## src/rtl/morse_pkg.sv

```systemverilog
// rtl/morse_pkg.sv - shared FSM encoding, code-word constants and unit counts for the Morse transmitter
// Contents: state_e (transmit FSM states), code-word length markers, interval lengths in Morse units,
// sym_units() helper mapping a pattern bit to its mark length.
package morse_pkg;

    typedef enum logic [2:0] {
        S_IDLE   = 3'd0,
        S_LOOKUP = 3'd1,
        S_MARK   = 3'd2,
        S_SGAP   = 3'd3,
        S_CGAP   = 3'd4,
        S_WGAP   = 3'd5
    } state_e;

    localparam logic [2:0] LEN_SPACE   = 3'd6;
    localparam logic [2:0] LEN_ETX     = 3'd7;
    localparam logic [2:0] LEN_INVALID = 3'd0;

    localparam logic [2:0] DOT_UNITS  = 3'd1;
    localparam logic [2:0] DASH_UNITS = 3'd3;
    localparam logic [2:0] SYM_GAP    = 3'd1;
    localparam logic [2:0] CHAR_GAP   = 3'd3;
    localparam logic [2:0] WORD_EXTRA = 3'd4;

    function automatic logic [2:0] sym_units(input logic is_dash);
        return is_dash ? DASH_UNITS : DOT_UNITS;
    endfunction

endpackage

```

## src/rtl/morse_unit_timer.sv

```systemverilog
// rtl/morse_unit_timer.sv - loadable interval timer counting whole Morse units
// Ports:
//   clk_i, rst_n_i : clock, async active-low reset
//   load_i         : start a new interval of units_i units (takes priority over counting)
//   units_i [2:0]  : interval length in units
//   expire_o       : high on the last cycle of the interval; an n-unit interval lasts n*UNIT_CYCLES cycles
module morse_unit_timer #(
    parameter int UNIT_CYCLES = 50000,
    parameter int CNT_W       = 16
) (
    input  logic       clk_i,
    input  logic       rst_n_i,
    input  logic       load_i,
    input  logic [2:0] units_i,
    output logic       expire_o
);

    localparam logic [CNT_W-1:0] CNT_MAX = CNT_W'(UNIT_CYCLES - 1);

    logic [CNT_W-1:0] cnt_q;
    logic [2:0]       units_q;

    always_ff @(posedge clk_i or negedge rst_n_i) begin
        if (!rst_n_i) begin
            cnt_q   <= '0;
            units_q <= '0;
        end else if (load_i) begin
            cnt_q   <= CNT_MAX;
            units_q <= units_i;
        end else if (units_q != 3'd0) begin
            // units_q parks at 0 once the interval is over, so the timer goes quiet until reloaded
            if (cnt_q == '0) begin
                cnt_q   <= CNT_MAX;
                units_q <= units_q - 3'd1;
            end else begin
                cnt_q <= cnt_q - 1'b1;
            end
        end
    end

    assign expire_o = (units_q == 3'd1) && (cnt_q == '0);

endmodule

```

## src/rtl/morse_code_transmit_ctrl.sv

```systemverilog
// rtl/morse_code_transmit_ctrl.sv - Morse transmit sequencer: character handshake, code-table lookup, keyed output
// Ports:
//   clk, rst_n        : clock, async active-low reset
//   in_data/in_valid  : ASCII character source; in_ready high while idle
//   rom_addr/rom_data : external code table, rom_data = {len[2:0], pattern[4:0]}
//   key_out           : carrier on; tone_out: keyed square wave (macro MORSE_TX_TONE_EN, else 0)
//   busy              : FSM not idle; done/err: one-cycle pulses for ETX / uncoded character
module morse_code_transmit_ctrl
    import morse_pkg::*;
#(
    parameter int UNIT_CYCLES = 50000,
    parameter int CNT_W       = 16,
    parameter int TONE_HALF   = 12500
) (
    input  logic       clk,
    input  logic       rst_n,
    input  logic [7:0] in_data,
    input  logic       in_valid,
    output logic       in_ready,
    output logic [7:0] rom_addr,
    input  logic [7:0] rom_data,
    output logic       key_out,
    output logic       tone_out,
    output logic       busy,
    output logic       done,
    output logic       err
);

    if (UNIT_CYCLES < 2 || TONE_HALF < 1 || CNT_W < $clog2(UNIT_CYCLES)) begin : g_bad_params
        $error("morse_code_transmit_ctrl: parameter out of range");
    end

    state_e     state_q;
    logic       rdy_q, key_q, done_q, err_q;
    logic [7:0] rom_addr_q;
    logic [4:0] pat_q;
    logic [2:0] idx_q;

    logic [2:0] rom_len;
    logic [7:0] rom_pat_ext;
    logic [2:0] first_idx;
    logic       tmr_load, tmr_expire;
    logic [2:0] tmr_units;

    assign rom_len     = rom_data[7:5];
    // zero-extended so the first-symbol lookup stays in range for every len value
    assign rom_pat_ext = {3'b000, rom_data[4:0]};
    assign first_idx   = rom_len - 3'd1;

    // Timer loads coincide with the FSM transitions below so each interval starts on its first cycle
    always_comb begin
        tmr_load  = 1'b0;
        tmr_units = SYM_GAP;
        case (state_q)
            S_LOOKUP: begin
                tmr_load  = 1'b1;
                tmr_units = (rom_len == LEN_SPACE) ? WORD_EXTRA : sym_units(rom_pat_ext[first_idx]);
            end
            S_MARK: begin
                tmr_load  = tmr_expire;
                tmr_units = (idx_q != 3'd0) ? SYM_GAP : CHAR_GAP;
            end
            S_SGAP: begin
                tmr_load  = tmr_expire;
                tmr_units = sym_units(pat_q[idx_q]);
            end
            default: ;
        endcase
    end

    morse_unit_timer #(
        .UNIT_CYCLES(UNIT_CYCLES),
        .CNT_W      (CNT_W)
    ) u_timer (
        .clk_i   (clk),
        .rst_n_i (rst_n),
        .load_i  (tmr_load),
        .units_i (tmr_units),
        .expire_o(tmr_expire)
    );

    always_ff @(posedge clk or negedge rst_n) begin
        if (!rst_n) begin
            state_q    <= S_IDLE;
            rdy_q      <= 1'b1;
            key_q      <= 1'b0;
            done_q     <= 1'b0;
            err_q      <= 1'b0;
            rom_addr_q <= '0;
            pat_q      <= '0;
            idx_q      <= '0;
        end else begin
            done_q <= 1'b0;
            err_q  <= 1'b0;
            case (state_q)
                S_IDLE: begin
                    if (in_valid && rdy_q) begin
                        rom_addr_q <= in_data;
                        rdy_q      <= 1'b0;
                        state_q    <= S_LOOKUP;
                    end
                end
                S_LOOKUP: begin
                    pat_q <= rom_data[4:0];
                    idx_q <= first_idx;
                    if (rom_len == LEN_INVALID) begin
                        err_q   <= 1'b1;
                        rdy_q   <= 1'b1;
                        state_q <= S_IDLE;
                    end else if (rom_len == LEN_ETX) begin
                        done_q  <= 1'b1;
                        rdy_q   <= 1'b1;
                        state_q <= S_IDLE;
                    end else if (rom_len == LEN_SPACE) begin
                        state_q <= S_WGAP;
                    end else begin
                        key_q   <= 1'b1;
                        state_q <= S_MARK;
                    end
                end
                S_MARK: begin
                    if (tmr_expire) begin
                        key_q <= 1'b0;
                        if (idx_q != 3'd0) begin
                            idx_q   <= idx_q - 3'd1;
                            state_q <= S_SGAP;
                        end else begin
                            state_q <= S_CGAP;
                        end
                    end
                end
                S_SGAP: begin
                    if (tmr_expire) begin
                        key_q   <= 1'b1;
                        state_q <= S_MARK;
                    end
                end
                S_CGAP, S_WGAP: begin
                    if (tmr_expire) begin
                        rdy_q   <= 1'b1;
                        state_q <= S_IDLE;
                    end
                end
                default: begin
                    key_q   <= 1'b0;
                    rdy_q   <= 1'b1;
                    state_q <= S_IDLE;
                end
            endcase
        end
    end

    assign in_ready = rdy_q;
    assign rom_addr = rom_addr_q;
    assign key_out  = key_q;
    assign busy     = (state_q != S_IDLE);
    assign done     = done_q;
    assign err      = err_q;

`ifdef MORSE_TX_TONE_EN
    localparam logic [CNT_W-1:0] TONE_MAX = CNT_W'(TONE_HALF - 1);

    logic [CNT_W-1:0] tone_cnt_q;
    logic             tone_q;

    always_ff @(posedge clk or negedge rst_n) begin
        if (!rst_n) begin
            tone_cnt_q <= '0;
            tone_q     <= 1'b0;
        end else if (!key_q) begin
            tone_cnt_q <= '0;
            tone_q     <= 1'b0;
        end else if (tone_cnt_q == TONE_MAX) begin
            tone_cnt_q <= '0;
            tone_q     <= ~tone_q;
        end else begin
            tone_cnt_q <= tone_cnt_q + 1'b1;
        end
    end

    // gating by key_q silences the tone on the very cycle the key drops
    assign tone_out = tone_q & key_q;
`else
    assign tone_out = 1'b0;
`endif

endmodule

```

## config.mk

```make
export PLATFORM = ihp-sg13g2
export DESIGN_NAME = morse_code_transmit_ctrl
export DESIGN_NICKNAME = d
export VERILOG_FILES = /design/src/rtl/morse_pkg.sv /design/src/rtl/morse_unit_timer.sv /design/src/rtl/morse_code_transmit_ctrl.sv
export SDC_FILE = /design/constraint.sdc
export NUM_CORES = 1
export LEC_CHECK = 0
export ABC_AREA = 0
export CORE_MARGIN = 25
export CORE_UTILIZATION = 61
export CTS_CLUSTER_DIAMETER = 100
export DETAILED_ROUTE_END_ITERATION = 12
export DONT_BUFFER_PORTS = 1
export PLACE_DENSITY = 0.8
export SETUP_SLACK_MARGIN = 0.2
export SLEW_MARGIN = 20
export SYNTH_ARGS = -nofsm -noshare
export SYNTH_HDL_FRONTEND = slang
export SYNTH_SLANG_ARGS = --single-unit
```

## constraint.sdc

```tcl
create_clock -name clk -period 1.4 [get_ports clk]
set_input_delay 0.14 -clock clk [delete_from_list [all_inputs] [get_ports clk]]
set_output_delay 0.14 -clock clk [all_outputs]
set_load 0.005 [all_outputs]
```

# Word level (Yosys, flattened, before mapping)
# Index checks and enable logic that the tools add are counted.
# word_totals
regBits	42
inputBits	19
out_inout_bits	14
elab_cells	98
# classes
add_sub_neg	4
magnitude_cmp	2
n_eq_ne	17
n_mux	43
bitwise	2
n_reduce_logical	20
# op_table
op	count
two-way mux 16 bit	3
two-way mux 3 bit	14
zero test 16 bit	1
subtractor 16 x 1 -> 16 bit (second input constant)	1
two-way mux 1 bit	15
one-hot mux 3 bit (5 select lines)	1
equality test 3 bit (second input constant)	4
inequality test 2 bit (second input constant)	5
one-hot mux 3 bit (3 select lines)	1
nonzero test 3 bit	3
subtractor 3 x 1 -> 3 bit (second input constant)	3
< comparator 3 x 4 -> 1 bit (second input constant)	2
one-hot mux 1 bit (4 select lines)	2
AND reduction 4 bit	2
binary-select mux 1 bit (select 3 bit)	2
equality test 3 x 1 -> 1 bit (second input constant)	2
equality test 3 x 2 -> 1 bit (second input constant)	2
zero test 3 bit	2
two-way mux 2 bit	3
inequality test 2 x 1 -> 1 bit (second input constant)	3
one-hot mux 3 bit (2 select lines)	1
AND reduction 6 bit	1
nonzero test 2 bit	3
AND reduction 2 bit	2
7 further kinds	10

# Logic depth before layout (Yosys ltp)
# Gate-level depths: netlist of the first run.
# depth
word_depth	7
ltp_mapped	6
mapped_depth_nobuf	5

# Hierarchy
# Synthesis of the first run repeated with hierarchy kept, for this count alone.
# unflattened
hier_cells	250
area_unflattened_um2	4394.3
# modules_own_cells
module	instances	cells_per_inst	area_per_inst_um2	seq_area_each_um2
morse_code_transmit_ctrl	1	131	2411.3	1126.7
morse_unit_timer	1	119	1983.1	930.8

# Least setup slack after synthesis of the first run
# No wires, ideal clock.
# synth_path
path_kind	reg2reg
startpoint	reg u_timer.cnt_q[0]
endpoint	reg key_q (netlist: key_out)
setup_ps	122
t_arrival_ps	1104
required_time_ps	1278
slack_ps	174
path_stages_with_launch	7
n_path_buf	1
period_less_slack_ps	1226
cell_sequence	dfrbpq_1 -> nor4_2 -> nand4_1 -> or2_1 -> buf_4 -> a21oi_1 -> mux2_1
# synth_between
elab_chain_cells	4
word_cells_on_any_way	5
cone_classes	2 x eq/ne; 3 x reduce/logical
# synth_rtl
item	line_no	rtl
from (decl)	morse_unit_timer.sv:20	logic [CNT_W-1:0] cnt_q;
from (signal assigned)	morse_unit_timer.sv:36	cnt_q <= cnt_q - 1'b1;
zero test 16 bit *	morse_unit_timer.sv:41	assign expire_o = (units_q == 3'd1) && (cnt_q == '0);
logical AND 1 bit *	morse_unit_timer.sv:41	
inequality test 2 x 1 -> 1 bit (no source line)	n/a	
AND reduction 6 bit (no source line) *	n/a	
to (signal assigned)	morse_code_transmit_ctrl.sv:86	key_q <= 1'b0;
to (signal assigned)	morse_code_transmit_ctrl.sv:117	key_q <= 1'b1;
to (signal assigned)	morse_code_transmit_ctrl.sv:123	key_q <= 1'b0;
to (decl)	morse_code_transmit_ctrl.sv:34	logic rdy_q, key_q, done_q, err_q;
# Mark *: on every way between the ends. The rest lies on a longest branch, timed or not.
# A chain may end at the register's enable or synchronous reset.

# Worst setup path after layout of the first run
# layout_path
startpoint	reg u_timer.cnt_q[4]
endpoint	reg idx_q[1]
# layout_between
elab_chain_cells	4
# layout_rtl
item	line_no	rtl
zero test 16 bit	morse_unit_timer.sv:41	
logical AND 1 bit	morse_unit_timer.sv:41	
inequality test 2 x 1 -> 1 bit (no source line)	n/a	
AND reduction 3 bit (no source line)	n/a	
to (signal assigned)	morse_code_transmit_ctrl.sv:105	idx_q <= first_idx;
to (signal assigned)	morse_code_transmit_ctrl.sv:125	idx_q <= idx_q - 3'd1;
to (decl)	morse_code_transmit_ctrl.sv:37	logic [2:0] idx_q;
# No other way between the ends.

==> impl_metrics.csv, run 1 <==
group,metric,value,unit
synthesis,post_synth.cell_area_avg,17.76,um2
placement,place.port_buffers,0,
worst_setup_path,start_kind,"flop",
cells_and_area,antenna-diode-count,0,
worst_setup_path,cell_by_cell_trace_of_the_critical_path,"nor4_2 -> nand4_1 -> buf_2 -> or3_2 -> a22oi_1 -> a21o_1",
drt,wl_per_cell,26.60,um
sta,fmax,817.5,MHz
cts,clock_tree.buffer_depth,2,
floorplanning,chipWidth,131.1,um
synthesis,post_synth_instance_area,4013,um2
synthesis,yosys-top-cells-area,"sg13g2_dfrbpq_1 (51%), sg13g2_mux2_1 (6.8%), sg13g2_xnor2_1 (4.3%)",
synthesis,synth-seq-cells,42,
flow_run,max-cap-violations,0,
floorplanning,tapcell.inserted,0,
worst_setup_path,crit_required,1.51,ns
power,power.density,762.2,nW/um2
floorplanning,top_level_ports,33,
worst_setup_path,timing.critical_path.fanout_max,4,
worst_setup_path,critical_path.top_delay_family,"simple AND/OR/NAND/NOR gates",
floorplanning,floorplan.die_area,17190,um2
synthesis,yosysUniqueCellTypes,33,
cts,ctsHtreeMaxLevel,3,
worst_setup_path,critPathMaxStageDelay,0.22,ns
worst_setup_path,worstPathBufferInverterCount,1,
floorplanning,die_height,131.1,um
sta,totalNegativeSetupSlack,0,ns
sta,clock-skew-final,0.005429,ns
synthesis,post_synth_inst_count,226,
cts,clock_tree_from_tritoncts,"done",
drt,drt_drc_violations_left,0,
placement,gp_congestion,0.5296,
synthesis,sequential_to_total_area_share_from_yosys_stat,51.27,%
sta,max_slew_margin,88.11,%
sta,fin_crit,1.223,ns
drt,metal3WireLength,3165,um
cts,cts.sinks,42,
synthesis,synth_area_leader,"sg13g2_dfrbpq_1",
cells_and_area,drive_gt1_share,12.36,%
grt,first_pass_grt_wire_length,10430,um
sta,timing_worst_slew_pin_value,0.2981,ns
cells_and_area,finish.net_count,274,
worst_setup_path,path_class,"reg2reg",
hold_path,hold_path_class,"in2async",
worst_setup_path,regToRegSetupSlack,0.18,ns
drt,detail-route-antenna-nets,0,
sta,rsz0062_at_grt,"yes",
drt,route.final.wire_length,6890,um
drt,drt-pass1-iter-count,4,
cts,root_buffer_master,"sg13g2_buf_4",
synthesis,yosysTopAreaCellShare,51.27,%
sta,fanout_violations,0,
sta,final-max-slew-violation-count,0,
worst_setup_path,cp_data_arrival_time,1.33,ns
synthesis,synth_fp_nets,245,
cells_and_area,final_design_area_no_fill,4407,um2
cts,worst_path_clk_slew,0.05,ns
placement,placement.cell_area,4032,um2
drt,metal2Wirelength,3582,um
power,fin_total_pwr,3.359,mW
worst_setup_path,regToRegEndpoint,"idx_q[1]",
worst_setup_path,max_stage_delay_cell_worst_path,"sg13g2_dfrbpq_1",
cts,insertion_delay,0.22,ns
cells_and_area,fillerInstances,314,
floorplanning,coreArea,6401,um2
placement,hpwlAfterDp,4899,um
power,ir_drop,8.715,mV
floorplanning,floorplan.initialDensity,62.70,%
grt,grtUsageTotal,5.330,%
grt,grt_max_degree,43,
run_status,status,"completed",
drt,drt-vias-per-instance,6.680,
drt,num_vias,1730,
cts,cts_buffers,9,
synthesis,dominantRegCellSynth,"sg13g2_dfrbpq_1",
worst_setup_path,worst_r2r_startpoint,"u_timer.cnt_q[4]",
worst_setup_path,critical_path.endpoint_type,"flop",
grt,grt_pass1_vias,1733,
drt,metal4WireLength,142,um
floorplanning,placement_rows,21,
worst_setup_path,reg2regPathDepth,6,
sta,finalCritPeriodShare,87.37,%
grt,globalRouteOverflowTotal,0,
sta,finalSetupViolations,0,
grt,antenna_found_initial,0,
synthesis,yosysWarnings,1,
cells_and_area,area.growth.synth_to_final,9.810,%
sta,hold_violations,0,
drt,drt_iter0_drc,109,
power,p_leak,143.9,nW
==> worst reg2reg max path, stage delays in order (launching register included) <==
cell and delay [ns]:
sg13g2_dfrbpq_1 0.22, sg13g2_nor4_2 0.18, sg13g2_nand4_1 0.19, sg13g2_buf_2 0.15, sg13g2_or3_2 0.19, sg13g2_a22oi_1 0.10, sg13g2_a21o_1 0.09
==> cell type report <==
type / instances / area (um2) / area share (%)
sequential: 42 / 2063 / 46.81
clock buffer: 9 / 130.6 / 2.964
tie: 1 / 7.258 / 0.1647
inverter: 9 / 50.80 / 1.153
multi-input combinational: 166 / 1929 / 43.76
clock inverter: 6 / 32.66 / 0.7410
timing repair buffer: 26 / 194.1 / 4.405
==> metrics by stage <==
step / setup WS (ns) / cells / hold WS [ns] / util, %
floorplan: 0.2019 / 226 / 0.2362 / -
global placement: 0.1107 / 231 / 0.2448 / 62.98
detailed placement: 0.1139 / 231 / 0.2451 / 62.98
CTS: 0.1893 / 251 / 0.006843 / 66.67
global route: 0.1254 / 259 / 0.003625 / 68.85
finish: 0.1768 / 259 / 0.01331 / 68.85
==> cell usage in the layout (no fill, tap or decap), types with 4 or more instances in the layout <==
master           netlist  layout
sg13g2_and2_1          4       4
sg13g2_nand2_1        16      16
sg13g2_inv_1           8      14
sg13g2_nor3_2          0       4
sg13g2_nor3_1         15      11
sg13g2_or3_1           6       6
sg13g2_mux2_1         15      15
sg13g2_nand3_1         6       6
sg13g2_and3_1          4       4
sg13g2_buf_1           4      23
sg13g2_dfrbpq_1       42      39
sg13g2_o21ai_1         9       9
sg13g2_nor4_2          1       6
sg13g2_a22oi_1         5       5
sg13g2_xnor2_1        12      12
sg13g2_nand2b_1        5       4
sg13g2_a21oi_1        11       8
sg13g2_buf_4           2       9
sg13g2_a21o_1          6       6
sg13g2_nor2b_1         5       5
sg13g2_nor2_1         21      21
sg13g2_a221oi_1        4       4
==> cells by family after synthesis <==
kind of cell,count (synthesis),synth area share [%]
buffers and inverters,17,3.165
muxes,16,7.731
xor gates and xnor gates,13,4.702
DFF,42,51.27
and+or+nand+nor,102,23.74
other,1,0.1808
AOI/OAI and AO/OA,35,9.218
==> state kept, by name (all words and copies together) (netlist names) <==
register	flops
u_timer.cnt_q	16
idx_q	3
rom_addr	8
err	1
pat_q	5
state_q	3
u_timer.units_q	3
key_out	1
in_ready	1
done	1
==> where the power goes <==
group | switching [mW] | internal [mW]
Sequential | 0.189 | 2.01
Combinational | 0.326 | 0.314
Clock | 0.273 | 0.249
Total | 0.788 | 2.57
==> repair_timing <==
| item | 4_1_cts | 5_1_grt |
|---|---|---|
| setup endpoints to repair | 18 | 22 |
| resized for setup | 8 | 12 |
| pin swaps | 6 | 10 |
| hold buffers | 0 | 0 |
| setup buffers | 5 | 8 |
==> per-layer routing <==
| metal | global-route usage (%) | share of wire [%] |
|---|---|---|
| Metal3 | 8.728 | 46 |
| Metal5 | 0 | 0 |
| Metal2 | 13.08 | 52 |
| Metal4 | 0 | 2.1 |
==> synth_stat cells (2+ instances only) <==
master and instances:
sg13g2_xnor2_1 12, sg13g2_and2_1 4, sg13g2_or3_1 6, sg13g2_nand2b_1 5, sg13g2_nor3_1 15, sg13g2_buf_4 2
sg13g2_nor4_1 7, sg13g2_buf_2 2, sg13g2_nand4_1 3, sg13g2_a21oi_1 11, sg13g2_o21ai_1 9, sg13g2_a22oi_1 5
sg13g2_dfrbpq_1 42, sg13g2_a21o_1 6, sg13g2_nand3b_1 3, sg13g2_and3_1 4, sg13g2_mux2_1 15, sg13g2_nor2b_1 5
sg13g2_or2_1 3, sg13g2_nor2_1 21, sg13g2_buf_1 4, sg13g2_a221oi_1 4, sg13g2_inv_1 8, sg13g2_nand3_1 6
sg13g2_nand2_1 16
==> worst max-delay path by stage <==
stage / cells past startpoint / from / end
after floorplan: 6 / u_timer.cnt_q[4] / key_out
after global placement: 6 / u_timer.cnt_q[4] / idx_q[1]
after detailed placement: 6 / u_timer.cnt_q[5] / idx_q[1]
after CTS: 5 / u_timer.cnt_q[2] / state_q[0]
after global routing: 6 / u_timer.cnt_q[3] / state_q[2]
final: 6 / u_timer.cnt_q[4] / idx_q[1]
Note: power is estimated with default switching activity, not from simulation.
==> inputs of run 2 (changes only) <==
- CTS_CLUSTER_SIZE: default -> 6
- REMOVE_ABC_BUFFERS: default -> 1
==> impl_metrics.csv, run 2 (synthesis gave the netlist of run 1 again) <==
group,metric,value,unit
sta,final-max-slew-violation-count,0,
worst_setup_path,worst_r2r_startpoint,"u_timer.cnt_q[3]",
grt,antenna_found_initial,0,
sta,fanout_violations,0,
cts,cts.sinks,42,
sta,max_slew_margin,90.79,%
grt,first_pass_grt_wire_length,10910,um
power,power.net_switching,0.7968,mW
cts,clock_tree.buffer_depth,2,
power,seq_power_share,65.2,%
placement,place.port_buffers,0,
grt,grt_pass1_vias,1764,
placement,hpwlAfterDp,5095,um
drt,metal2Wirelength,3564,um
cells_and_area,finish.net_count,274,
drt,drt-pass1-iter-count,4,
power,ir_drop,9.423,mV
cts,worst_path_clk_slew,0.05,ns
cells_and_area,largest_register_ffs,16,
sta,clock-skew-final,0.006862,ns
drt,drt_iter0_drc,107,
drt,route.final.wire_length,7002,um
cts,cts_buffers,9,
drt,drt-vias-per-instance,6.896,
cells_and_area,final_common_cell,"sg13g2_dfrbpq_1",
cells_and_area,final_cell_count_no_fill,259,
sta,fin_crit,1.256,ns
sta,rsz0062_at_grt,"yes",
cells_and_area,antenna-diode-count,0,
sta,finalSetupViolations,0,
floorplanning,tapcell.inserted,0,
cells_and_area,area.growth.synth_to_final,10.62,%
grt,grt_max_degree,43,
worst_setup_path,crit_required,1.52,ns
cts,clock_tree_from_tritoncts,"done",
power,power.density,759.2,nW/um2
cts,insertion_delay,0.23,ns
floorplanning,floorplan.die_area,17190,um2
cells_and_area,registers.top_by_ff_count,"u_timer.cnt_q",
power,cellInternalPower,2.574,mW
cells_and_area,drive_gt1_share,13.13,%
floorplanning,top_level_ports,33,
run_status,status,"completed",
drt,metal4WireLength,166,um
power,clockPowerShare,15.7,%
hold_path,hold_path_class,"in2async",
floorplanning,placement_rows,21,
sta,fmax,796.2,MHz
sta,hold_violations,0,
sta,finalCritPeriodShare,89.71,%
grt,globalRouteOverflowTotal,0,
power,fin_total_pwr,3.371,mW
power,pwr-share-comb,19.1,%
sta,totalNegativeSetupSlack,0,ns
placement,post-place-cells,231,
floorplanning,coreArea,6401,um2
floorplanning,floorplan.initialDensity,62.70,%
worst_setup_path,timing.critical_path.fanout_max,4,
drt,routed.top_layer,"Metal4",
worst_setup_path,cp_data_arrival_time,1.37,ns
placement,gp_congestion,0.5532,
worst_setup_path,path_class,"reg2reg",
cells_and_area,layout_common_cells,"sg13g2_dfrbpq_1 (39), sg13g2_nor2_1 (21), sg13g2_buf_1 (20), sg13g2_nand2_1 (16), sg13g2_mux2_1 (15)",
drt,detail-route-antenna-nets,0,
worst_setup_path,start_kind,"flop",
drt,num_vias,1786,
worst_setup_path,critical_path.endpoint_type,"flop",
cts,ctsHtreeMaxLevel,3,
drt,wl_per_cell,27.03,um
sta,timing_worst_slew_pin_value,0.2310,ns
floorplanning,die_height,131.1,um
cells_and_area,final_core_util,69.36,%
grt,grtUsageTotal,5.579,%
worst_setup_path,cell_by_cell_trace_of_the_critical_path,"nor4_2 -> nand4_1 -> buf_2 -> or3_2 -> a22oi_1 -> a21o_1",
worst_setup_path,critPathMaxStageDelay,0.22,ns
power,p_sw_share,23.64,%
drt,drt_drc_violations_left,0,
cts,root_buffer_master,"sg13g2_buf_4",
flow_run,max-cap-violations,0,
sta,holdWs,0.007324,ns
drt,metal3WireLength,3271,um
worst_setup_path,worst_setup_path_startpoint,"u_timer.cnt_q[3]",
worst_setup_path,max_stage_delay_cell_worst_path,"sg13g2_nor4_2",
power,p_leak,145.2,nW
floorplanning,chipWidth,131.1,um
## run 2: cell types whose count changed in the layout (fill, tap and decap cells not counted), sizes merged
cell,before,now
buf,35,33
dlygate4sd3,0,2
## run 2: final cells by class
class	instances	area, um2
sequential	42	2063
timing repair buffer	26	225.0
fill	302	1961
clock inverter	6	32.66
inverter	9	50.80
multi-input combinational	166	1931
tie	1	7.258
clock buffer	9	130.6
## run 2: repair_timing
item / CTS / global route
endpoints found under the setup margin: 18 / 25
hold endpoints to repair: 1 / 2
pin swaps: 4 / 9
setup buffers: 5 / 6
gates resized for setup: 6 / 14
hold buffers: 1 / 1
gates cloned: 0 / 0
## run 2: layer usage
metal / global-route usage [%] / vias up
Metal2: 13.85 / 839
Metal3: 9.013 / 52
Metal1: - / 895
Metal5: 0 / -
Metal4: 0 / 0
## run 2: worst paths after layout
path                                 end  slack (ns)  depth (start not counted)
worst max-delay path            idx_q[1]        0.14                          6
worst min-delay path            idx_q[1]       0.007                          0
worst max register to register  idx_q[1]        0.14                          6
worst min register to register  pat_q[1]        0.33                          1
max in group asynchronous       pat_q[0]        0.97                          1
min in group clk                    done        0.02                          2
## run 2: power by group through the flow
stage	logic, mW	registers, mW	clock network, mW
floorplan	0.451	2.16	0
global placement	0.560	2.20	0
detailed placement	0.576	2.20	0
CTS	0.594	2.19	0.539
global route	0.714	2.22	0.589
finish	0.644	2.20	0.529
## run 2: metrics by stage
stage,instance area (um2),setup WS (ns)
6_report,4440,0.1441
5_1_grt,4440,0.08907
4_1_cts,4273,0.1772
3_5_place_dp,4032,0.1103
3_3_place_gp,4032,0.1633
2_1_floorplan,3937,0.1359
## run 2: critical path, delay by kind of cell, from the launching register on
| family | cells | cell delay (ns) |
|---|---|---|
| buffers and inverters | 1 | 0.13 |
| flip-flops | 1 | 0.20 |
| AND/OR/NAND/NOR | 3 | 0.61 |
| AO/OA/AOI/OAI | 2 | 0.19 |
